==> src/rtl/vend_sequencer.sv <==
// vend_sequencer: vending machine transaction controller.
// Accepts coins, purchases and cancels while IDLE. It keeps the customer and
// machine balances and sequences the money-store writes:
// mode 0 = machine money, mode 1 = customer money.
// It also drives the dispense and change pulses toward the delivery logic.
// Only one transaction is in flight at a time.
//
// Optional feature: define VEND_TIMEOUT_EN to enable an idle auto-refund.
// After TIMEOUT idle cycles with a non-zero customer balance, the block runs
// the same sequence as a cancel.
module vend_sequencer #(
    parameter int                WIDTH        = 4,
    parameter logic [WIDTH-1:0]  INIT_MACHINE = '0
`ifdef VEND_TIMEOUT_EN
    ,
    parameter int                TIMEOUT      = 255
`endif
) (
    input  logic             clock,
    input  logic             reset,
    input  logic             coin_valid,
    input  logic [WIDTH-1:0] coin_value,
    output logic             coin_ready,
    output logic             coin_reject,
    input  logic             item_req,
    input  logic [WIDTH-1:0] item_price,
    input  logic             cancel,
    output logic             store_write,
    output logic             store_mode,
    output logic [WIDTH-1:0] store_value,
    output logic             dispense,
    output logic             change_valid,
    output logic [WIDTH-1:0] change_value,
    output logic             deny,
    output logic             fault,
    output logic             busy
);

    localparam logic [2:0] S_IDLE    = 3'd0;
    localparam logic [2:0] S_WR_COIN = 3'd1;
    localparam logic [2:0] S_WR_MACH = 3'd2;
    localparam logic [2:0] S_WR_CUST = 3'd3;
    localparam logic [2:0] S_DONE    = 3'd4;

    logic [2:0]       r_state;
    logic [2:0]       w_state_next;
    logic [WIDTH-1:0] r_cust_bal;
    logic [WIDTH-1:0] r_mach_bal;
    logic [WIDTH-1:0] r_change;     // change or refund presented in DONE
    logic             r_vend;       // DONE of a purchase (dispense) vs a refund
    logic             r_deny;
    logic             r_fault;
    logic             r_coin_reject;

    // One extra bit so overflow is detected instead of wrapping.
    logic [WIDTH:0]   w_coin_sum;
    logic [WIDTH:0]   w_mach_sum;
    logic             w_idle;
    logic             w_cancel;
    logic             w_timeout;
    logic             w_do_cancel;
    logic             w_item;
    logic             w_price_ok;
    logic             w_mach_ok;
    logic             w_buy;
    logic             w_coin;
    logic             w_coin_ok;
    logic             w_coin_go;

    assign w_coin_sum = {1'b0, r_cust_bal} + {1'b0, coin_value};
    assign w_mach_sum = {1'b0, r_mach_bal} + {1'b0, item_price};

    assign w_idle      = (r_state == S_IDLE);

    // Requests are only looked at in IDLE. The priority order is
    // cancel, then item_req, then coin.
    assign w_cancel    = w_idle & cancel;
    assign w_do_cancel = w_cancel | w_timeout;
    assign w_item      = w_idle & item_req & ~cancel;
    assign w_price_ok  = (item_price <= r_cust_bal);
    assign w_mach_ok   = ~w_mach_sum[WIDTH];
    assign w_buy       = w_item & w_price_ok & w_mach_ok;
    assign w_coin      = w_idle & coin_valid & ~cancel & ~item_req;
    assign w_coin_ok   = ~w_coin_sum[WIDTH];
    assign w_coin_go   = w_coin & w_coin_ok;

`ifdef VEND_TIMEOUT_EN
    localparam int TW = (TIMEOUT < 2) ? 1 : $clog2(TIMEOUT + 1);

    logic [TW-1:0] r_idle_cnt;
    logic          w_any_req;

    assign w_any_req = cancel | item_req | coin_valid;

    // The timeout only fires when nothing else is asking.
    // Any request in that cycle takes precedence.
    assign w_timeout = w_idle & (r_cust_bal != '0) & ~w_any_req
                       & (r_idle_cnt == TW'(TIMEOUT));

    // Idle counter: runs in IDLE while money is held.
    // It restarts on any handshaken coin and whenever IDLE is left.
    always_ff @(posedge clock) begin
        if (reset) begin
            r_idle_cnt <= '0;
        end else if (!w_idle || w_coin || (r_cust_bal == '0)) begin
            r_idle_cnt <= '0;
        end else if (r_idle_cnt != TW'(TIMEOUT)) begin
            r_idle_cnt <= r_idle_cnt + TW'(1);
        end
    end
`else
    assign w_timeout = 1'b0;
`endif

    // Next-state logic for the transaction sequence.
    always_comb begin
        w_state_next = r_state;
        case (r_state)
            S_IDLE: begin
                if (w_do_cancel) begin
                    w_state_next = S_WR_CUST;
                end else if (w_buy) begin
                    w_state_next = S_WR_MACH;
                end else if (w_coin_go) begin
                    w_state_next = S_WR_COIN;
                end
            end
            S_WR_COIN: w_state_next = S_IDLE;
            S_WR_MACH: w_state_next = S_WR_CUST;
            S_WR_CUST: w_state_next = S_DONE;
            S_DONE:    w_state_next = S_IDLE;
            default:   w_state_next = S_IDLE;
        endcase
    end

    // State register; reset aborts any sequence in flight.
    always_ff @(posedge clock) begin
        if (reset) begin
            r_state <= S_IDLE;
        end else begin
            r_state <= w_state_next;
        end
    end

    // Balances and the latched change amount.
    // They update at the accepting edge, so the write states only present them.
    always_ff @(posedge clock) begin
        if (reset) begin
            r_cust_bal <= '0;
            r_mach_bal <= INIT_MACHINE;
            r_change   <= '0;
            r_vend     <= 1'b0;
        end else if (w_do_cancel) begin
            r_change   <= r_cust_bal;
            r_cust_bal <= '0;
            r_vend     <= 1'b0;
        end else if (w_buy) begin
            r_change   <= r_cust_bal - item_price;
            r_mach_bal <= w_mach_sum[WIDTH-1:0];
            r_cust_bal <= '0;
            r_vend     <= 1'b1;
        end else if (w_coin_go) begin
            r_cust_bal <= w_coin_sum[WIDTH-1:0];
        end
    end

    // Refusal pulses, asserted for the one cycle after the request.
    always_ff @(posedge clock) begin
        if (reset) begin
            r_deny        <= 1'b0;
            r_fault       <= 1'b0;
            r_coin_reject <= 1'b0;
        end else begin
            r_deny        <= w_item & ~w_price_ok;
            r_fault       <= w_item & w_price_ok & ~w_mach_ok;
            r_coin_reject <= w_coin & ~w_coin_ok;
        end
    end

    // Store port is decoded from the state. Mode and value stay 0 without a
    // strobe. Reset masks it so an aborted sequence emits nothing.
    always_comb begin
        store_write = 1'b0;
        store_mode  = 1'b0;
        store_value = '0;
        if (!reset) begin
            case (r_state)
                S_WR_COIN: begin
                    store_write = 1'b1;
                    store_mode  = 1'b1;
                    store_value = r_cust_bal;
                end
                S_WR_MACH: begin
                    store_write = 1'b1;
                    store_mode  = 1'b0;
                    store_value = r_mach_bal;
                end
                S_WR_CUST: begin
                    store_write = 1'b1;
                    store_mode  = 1'b1;
                    store_value = '0;
                end
                default: begin
                    store_write = 1'b0;
                    store_mode  = 1'b0;
                    store_value = '0;
                end
            endcase
        end
    end

    assign coin_ready   = ~reset & w_idle;
    assign busy         = ~reset & ~w_idle;
    assign change_valid = ~reset & (r_state == S_DONE);
    assign dispense     = change_valid & r_vend;
    assign change_value = change_valid ? r_change : '0;
    assign deny         = ~reset & r_deny;
    assign fault        = ~reset & r_fault;
    assign coin_reject  = ~reset & r_coin_reject;

endmodule

==> config.mk <==
export PLATFORM = asap7
export DESIGN_NAME = vend_sequencer
export DESIGN_NICKNAME = d
export VERILOG_FILES = /design/src/rtl/vend_sequencer.sv
export SDC_FILE = /design/constraint.sdc
export NUM_CORES = 1
export LEC_CHECK = 0
export BUFFER_PORTS_ARGS = -buffer_cell BUFx2_ASAP7_75t_R
export CAP_MARGIN = 0
export CORE_MARGIN = 1.2
export CORE_UTILIZATION = 35
export CORNER = BC
export DETAILED_ROUTE_END_ITERATION = 10
export PLACE_DENSITY = 0.7
export SLEW_MARGIN = 10
export SYNTH_ARGS = -nofsm -noshare
export SYNTH_HDL_FRONTEND = slang
export SYNTH_SLANG_ARGS = --single-unit
==> constraint.sdc <==
# times in ps, capacitances in fF
create_clock -name clock -period 220 [get_ports clock]
set_input_delay 11 -clock clock [delete_from_list [all_inputs] [get_ports clock]]
set_output_delay 11 -clock clock [all_outputs]
set_load 3 [all_outputs]
; ---- Word-level counts from Yosys, hierarchy flattened
; Index checks and enable logic that the tools add are counted.
[totals]
ff_bits = 19
latch_bits = 0
mem_bits_rw = 0
mem_bits_ro = 0
inputBits = 13
output_inout_bits = 17
wordCells = 64
n_memories = 0
[op_classes]
addsub = 3
multipliers = 0
div_mod_pow = 0
n_lt_le_gt_ge = 1
n_eq_ne = 5
shifts = 0
n_mux = 13
bitwise_logic = 27
n_reduce_logical = 7
[op_table]
columns = op, n
row1 = $and 1x1->1, 19
row2 = $mux 4, 4
row3 = $add 4x4->5, 2
row4 = $mux 3, 3
row5 = $pmux 3 s3, 1
row6 = $not 1->1, 8
row7 = $pmux 4 s2, 1
row8 = $eq 3x2->1 const B, 2
row9 = $reduce_or 3->1, 2
row10 = $le 4x4->1, 1
row11 = $mux 1, 4
row12 = $ne 4x1->1 const B, 1
row13 = $reduce_or 2->1, 2
row14 = $sub 4x4->4, 1
row15 = $eq 3x1->1 const B, 1
row16 = $eq 3x3->1 const B, 1
row17 = $logic_not 3->1, 1
row18 = $reduce_and 2->1, 1
row19 = $reduce_bool 2->1, 1

; ---- Depth between registers and ports, before layout
; Gate-level depths: netlist of run 1.
[depth]
depth_word = 9
ltp_mapped = 8
ltp_nobuf = 8

; ---- Worst setup path after synthesis of run 1
; OpenSTA, ideal clock, no wires.
[synth_path]
kind = reg2reg
start = register r_cust_bal[0]
end = register r_change[3]
setup_ps = 15.3
arrival_ps = 216.6
required_time_ps = 204.7
slack_ps = -12.0
path_stages_with_launch = 9
path_buffers = 0
period_less_slack_ps = 232.0
cell_sequence = DFFHQNx1 AND2x2 FAx1 INVx3 FAx1 XNOR2x2 XNOR2x2 AND5x1 AO221x1
[synth_via]
elab_chain_cells = 4
elab_cells_between_ends = 7
classes_between = add/sub (1) / order compare (1) / mux (2) / bitwise (2) / reduce/logical (1)
[synth_rtl]
columns = element, line
row1 = "start, declared", 47  ; logic [WIDTH-1:0] r_cust_bal;
row2 = "start signal, assigned", 163  ; r_cust_bal <= w_coin_sum[WIDTH-1:0];
row3 = $le 4x4->1, 80  ; assign w_price_ok = (item_price <= r_cust_bal);
row4 = $and 1x1->1 (2 in series), 82  ; assign w_buy = w_item & w_price_ok & w_mach_ok;
row5 = $reduce_bool 2->1 (no source line), -
row6 = "end signal, assigned", 154  ; r_change <= r_cust_bal;
row7 = "end signal, assigned", 158  ; r_change <= r_cust_bal - item_price;
row8 = "end, declared", 49  ; logic [WIDTH-1:0] r_change;
; Several ways; a longest one is shown, not always the timed one. The select of a mux whose other input is x is not followed.
; A chain may end at the register's enable or synchronous reset.

; ---- Worst setup path after layout of run 1
; Same ends and word-level chain as after synthesis.

==> out/qor.txt, run 1 <==
Synth area leader = DFFHQNx1
WS Path Type = register to register
CTS Buffer Depth = 2
Crit Reg-Reg Startpoint = r_cust_bal[0]$_SDFFE_PP0P_
M3 GRT Util = 10.3%
Clk Latency, worst-skew pair = 34 ps
vias per inst = 6.19
Syn-to-layout area delta = 22.6%
setup ws final = 5.66 ps
prevailing post-synth register cell = DFFHQNx1
DP HPWL = 359 um
setup violators final = 0
power per cell area = 12400 nW/um^2
detail-routed net length per standard cell = 1.66 um
Pre-Repair DR Iteration Count = 4
syn_nets = 192
RR Endpoint = r_change[3]$_SDFFE_PP0P_
number of global-route vias before repair = 1556
RSZ-0062 raised after global routing = false
leakage power = 0.0174 uW
layout cell share with drive strength beyond 1 = 46.7%
M2 Resource Use GR = 13.7%
RD Place Congestion = 0.511
Fin. Hold Viols = 0
top-count cell post-synth = INVx1
All-Layer GR Usage = 5.56%
row count = 28
clock skew = 2.69 ps
Setup crit end kind = register
Die H = 10.2 um
worst path arrival time = 243 ps
DRT antenna net count = 0
Seq cells post-synth = 19
syn_area_per_cell = 0.122 um^2
Sink Count = 19
minimum clock period = 214 ps
Req. time, crit path = 249 ps
reg2reg path depth = 8
ANT cells = 0
CTS tree = built
maxcap violations = 0
total die area = 103 um^2
Startpoint Class = register
Routed WL = 447 um
final hold slack = 2.09 ps
Finished Core Util = 44.4%
initial core utilization = 36.2%
synth top area cells = DFFHQNx1 (26%), NOR2x1 (7.9%), MAJx2 (7.4%), FAx1 (5.8%), INVx1 (5.8%)
fillcell total = 331
routing usage on M4 = 1.68%
Synth top cells by count = INVx1 (28), DFFHQNx1 (19), NOR2x1 (19)
sequential cell area fraction in the yosys report = 26.2%
Post-route DRC = 0
via count = 1671
r2r setup slk = 6 ps
largest net degree at the start of global routing = 14
crit path launch = r_cust_bal[0]$_SDFFE_PP0P_
top-level port count = 30
IO Port Bufs = 29
worst vdd ir = 0.00302 V
global route total overflow = 0
layer carrying the most global-route usage = M2
Post-Syn Area = 21.1 um^2
clk slew on worst S/H paths = 26 ps
Max H-tree Level = 1
root buf cell = BUFx2
drt first-iter violations = 51
nets = 234
Worst Tran Pin Value = 59.6 ps
status = finished clean
Max Clk Rate = 4.67 GHz
first-pass GRT wire length = 740 um
CTS buffer count = 3
Slew HR = 81.4%
pre-CTS worst setup slack = 2.47 ps
critical path fanouts, max = 2
Pins Over Slew Limit = 0
Yosys warnings = 1
Final period util = 97.4%
Core ar. = 58.4 um^2
cell count after synthesis = 173
Die Wd = 10.2 um
Hold Crit Class = primary input to register
worst setup path endpoint = r_change[3]$_SDFFE_PP0P_
Netlist cell types = 31
post-synth top area share = 26.2%
Post-synth ARST share = 0%
routing by layer:
metal | vias up | routed length [um]
M7 | - | 0
M6 | 0 | 0
M5 | 0 | 10
M4 | 13 | 46
M3 | 99 | 204
M2 | 896 | 185
M1 | 663 | -
cell type report:
cell class	count	area (um^2)	area share, %
Tap cell	56	1.63	6.30
Inverter	30	1.37	5.29
Timing Repair Buffer	42	3.22	12.4
Clock buffer	4	0.292	1.12
Sequential cell	19	5.54	21.4
Multi-Input combinational cell	119	13.9	53.5
flip-flops by register name, indices dropped and copies added (netlist names):
name           flops
r_mach_bal         4
r_state            3
r_cust_bal         4
r_vend             1
r_fault            1
r_coin_reject      1
r_deny             1
r_change           4
cell families (layout without fill, tap and decap cells):
logic type	count (synthesis)	after routing	synth area share, %
buf+inv	35	76	8.48
simple gates	73	73	33.2
flops	19	19	26.2
compound gates	22	22	14.3
xor+xnor	6	6	4.55
fa+ha+maj	18	18	13.2
critical path, cell delays in order (launching register included):
cell      delay (ps)
DFFHQNx1          41
AND2x2            20
FAx1              27
INVx3             12
FAx1              19
XNOR2x2           30
XNOR2x2           20
AND5x1            25
AO221x1           16
timing repair:
action / 4_1_cts / 5_1_grt
setup buffers: 0 / 1
hold buffers: 2 / 0
hold endpoints to repair: 3 / 0
resized for setup: 0 / 2
setup endpoints to repair: 0 / 3
worst min-delay path by stage:
stage	cells after the start	start	slack, ps	end
6_report	3	coin_value[0]	2	r_cust_bal[0]$_SDFFE_PP0P_
5_1_grt	3	coin_value[0]	2	r_cust_bal[0]$_SDFFE_PP0P_
4_1_cts	3	coin_value[0]	1	r_cust_bal[0]$_SDFFE_PP0P_
3_5_place_dp	2	coin_valid	31	r_coin_reject$_SDFF_PP0_
3_3_place_gp	2	coin_valid	32	r_coin_reject$_SDFF_PP0_
2_1_floorplan	1	item_req	12	r_deny$_SDFF_PP0_
through the flow:
stage                     power [uW]  setup TNS [ps]  cell area (um^2)  cells
after floorplan                  233           -10.7              21.1    173
after global routing             331               0              25.9    270
after global placement           257               0              25.3    263
after detailed placement         257               0              25.3    263
final                            321               0              25.9    270
after CTS                        321               0              25.8    269
layout by cell type, fill, tap and decap left out, types with 6 or more instances in the layout:
cell      synthesis  final
MAJx2            12     12
OA211x2           6      6
BUFx2             4     35
FAx1              6      6
AND3x1            9      9
BUFx3             0     11
OR4x1             7      7
NAND2x1           9      9
DFFHQNx1         19     19
OR3x1             8      8
INVx1            28     27
NOR2x1           19     19
AND5x1            6      6
where the power goes:
part / internal [uW] / switching (uW) / total (uW)
combinational: 50.3 / 58.4 / 109
sequential: 138 / 6.04 / 144
clock: 24.4 / 43.1 / 67.5
total: 213 / 108 / 321
No activity file was read; power rests on OpenSTA's default activity.
==> run 2: changes to the inputs <==
--- a/config.mk
+++ b/config.mk
@@ -12,6 +12,7 @@
 export CORNER = BC
 export DETAILED_ROUTE_END_ITERATION = 10
 export PLACE_DENSITY = 0.7
+export RECOVER_POWER = 100
 export SLEW_MARGIN = 10
 export SYNTH_ARGS = -nofsm -noshare
 export SYNTH_HDL_FRONTEND = slang
==> run 2 against run 1 <==
Total power decreased by 0.77%. Die area unchanged. Wire length decreased by 0.22%. Clock-buffer cell count unchanged. Clock power about the same. Critical path type unchanged. Highest routed layer unchanged.
==> out/qor.txt, run 2 (synthesis gave the netlist of run 1 again) <==
root buf cell = BUFx2 (unchanged)
Worst Tran Pin Value = 59.7 ps (was 59.6 ps)
Max Clk Rate = 4.67 GHz (about the same)
power per cell area = 12300 nW/um^2 (was 12400 nW/um^2)
most frequent cells in the layout = BUFx2 (36), INVx1 (27), NOR2x1 (19), DFFHQNx1 (19), MAJx2 (12) (was BUFx2 (35), INVx1 (27), NOR2x1 (19), DFFHQNx1 (19), MAJx2 (12))
number of global-route vias before repair = 1556 (unchanged)
Startpoint Class = register (unchanged)
status = finished clean (unchanged)
Slew HR = 81.4% (about the same)
setup violators final = 0 (unchanged)
Post-DP Area = 25.3 um^2 (unchanged)
Die Wd = 10.2 um (unchanged)
CP max-delay cell = DFFHQNx1 (unchanged)
Hold Crit Class = primary input to register (unchanged)
ANT cells = 0 (unchanged)
Die H = 10.2 um (unchanged)
cell family with most CP delay = XOR/XNOR gates (unchanged)
Finished Cell Area = 25.8 um^2 (was 25.9 um^2)
All-Layer GR Usage = 5.56% (unchanged)
WS Path Type = register to register (unchanged)
worst vdd ir = 0.00301 V (was 0.00302 V)
Req. time, crit path = 249 ps (about the same)
Setup crit end kind = register (unchanged)
Post-route DRC = 0 (unchanged)
Core ar. = 58.4 um^2 (unchanged)
Finished Core Util = 44.2% (was 44.4%)
CTS Buffer Depth = 2 (unchanged)
nets = 234 (unchanged)
fillcell total = 333 (was 331)
Buf+Inv Stages, Crit Path = 1 (unchanged)
total die area = 103 um^2 (unchanged)
via count = 1659 (was 1671)
detail-routed net length per standard cell = 1.65 um (was 1.66 um)
initial core utilization = 36.2% (unchanged)
global route total overflow = 0 (unchanged)
IO Port Bufs = 29 (unchanged)
minimum clock period = 214 ps (about the same)
top-level port count = 30 (unchanged)
DRT antenna net count = 0 (unchanged)
Pre-Repair DR Iteration Count = 4 (unchanged)
row count = 28 (unchanged)
CTS tree = built (unchanged)
Clk Latency, worst-skew pair = 34 ps (about the same)
DP HPWL = 359 um (unchanged)
critical path fanouts, max = 2 (unchanged)
Pins Over Slew Limit = 0 (unchanged)
RD Place Congestion = 0.511 (unchanged)
Routed WL = 446 um (was 447 um)
Cell Chain, Critical Path = AND2x2 > FAx1 > INVx3 > FAx1 > XNOR2x2 > XNOR2x2 > AND5x1 > AO221x1 (unchanged)
Final Non-Filler Cells = 270 (unchanged)
largest net degree at the start of global routing = 14 (unchanged)
Top Registers = r_change: 4 flops, r_cust_bal: 4 flops, r_mach_bal: 4 flops (unchanged)
drt first-iter violations = 51 (unchanged)
crit-path max cell delay = 41 ps (about the same)
maxcap violations = 0 (unchanged)
Fin Setup TNS = 0 ps (unchanged)
Max H-tree Level = 1 (unchanged)
Syn-to-layout area delta = 22.0% (was 22.6%)
commonest non-fill, non-tap cell in the layout = BUFx2 (unchanged)
Fin. Hold Viols = 0 (unchanged)
CTS buffer count = 3 (unchanged)
layout cell share with drive strength beyond 1 = 46.3% (was 46.7%)
clk slew on worst S/H paths = 26 ps (about the same)
RSZ-0062 raised after global routing = false (unchanged)
clock skew = 2.66 ps (was 2.69 ps)
first-pass GRT wire length = 740 um (unchanged)
Final period util = 97.4% (about the same)
final hold slack = 2.07 ps (was 2.09 ps)
Sink Count = 19 (unchanged)
worst path arrival time = 243 ps (about the same)
Placed Instances = 263 (unchanged)
leakage power = 0.0172 uW (was 0.0174 uW)
vias per inst = 6.14 (was 6.19)
run 2: changes by cell type in the layout (fill, tap and decap cells not counted):
cell and delta:
AND3x1 +1, AND3x4 -1, BUFx2 +1, BUFx3 -1
run 2: metal layers:
| layer | vias to the layer above | part of all wire [%] | routed length, um | GRT usage (%) |
|---|---|---|---|---|
| M6 | 0 | 0 | 0 | 0 |
| M1 | 663 | - | - | - |
| M3 | 107 | 46 | 203 | 10.3 |
| M2 | 876 | 41 | 183 | 13.7 |
| M4 | 13 | 11 | 48 | 1.68 |
| M5 | 0 | 2.2 | 10 | 1.33 |
| M7 | - | 0 | 0 | 0 |
run 2: layout make-up:
| cell class | count | area [um^2] | area share [%] |
|---|---|---|---|
| timing repair buffer | 42 | 3.21 | 12.4 |
| multi-input combinational | 119 | 13.7 | 53.3 |
| clock buffer | 4 | 0.292 | 1.13 |
| tap | 56 | 1.63 | 6.33 |
| inverter | 30 | 1.37 | 5.31 |
| sequential | 19 | 5.54 | 21.5 |
run 2: final timing paths:
path | slack [ps] | from | to | depth (start not counted)
worst max-delay path | 6 | r_cust_bal[0]$_SDFFE_PP0P_ | r_change[3]$_SDFFE_PP0P_ | 8
worst min-delay path | 2 | coin_value[0] | r_cust_bal[0]$_SDFFE_PP0P_ | 3
worst max register to register | 6 | r_cust_bal[0]$_SDFFE_PP0P_ | r_change[3]$_SDFFE_PP0P_ | 8
worst min register to register | 50 | r_vend$_SDFFE_PP0P_ | r_vend$_SDFFE_PP0P_ | 2
run 2: report_power, final:
part           switching [uW]  internal (uW)
clock                    43.1           24.4
combinational            58.4           48.2
sequential               5.67            138
total                     107            211
run 2: repair_timing:
item / 4_1_cts / 5_1_grt
hold buffers: 2 / 0
endpoints found under the setup margin: 0 / 3
resized for setup: 0 / 2
hold endpoints to repair: 3 / 0
setup buffers: 0 / 1
run 2: worst register-to-register path, delay by kind of cell (launching register included):
kind	cells	stage delay [ps]
xor+xnor	2	51
simple gates	2	45
compound gates	1	16
buf+inv	1	12
fa+ha+maj	2	46
flops	1	41
run 2: through the flow:
| stage | power, uW | setup slack [ps] |
|---|---|---|
| floorplan | 233 | -10.7 |
| global route | 329 | 0.313 |
| finish | 318 | 5.82 |
| global placement | 257 | 4.12 |
| CTS | 321 | 4.61 |
| detailed placement | 257 | 2.47 |
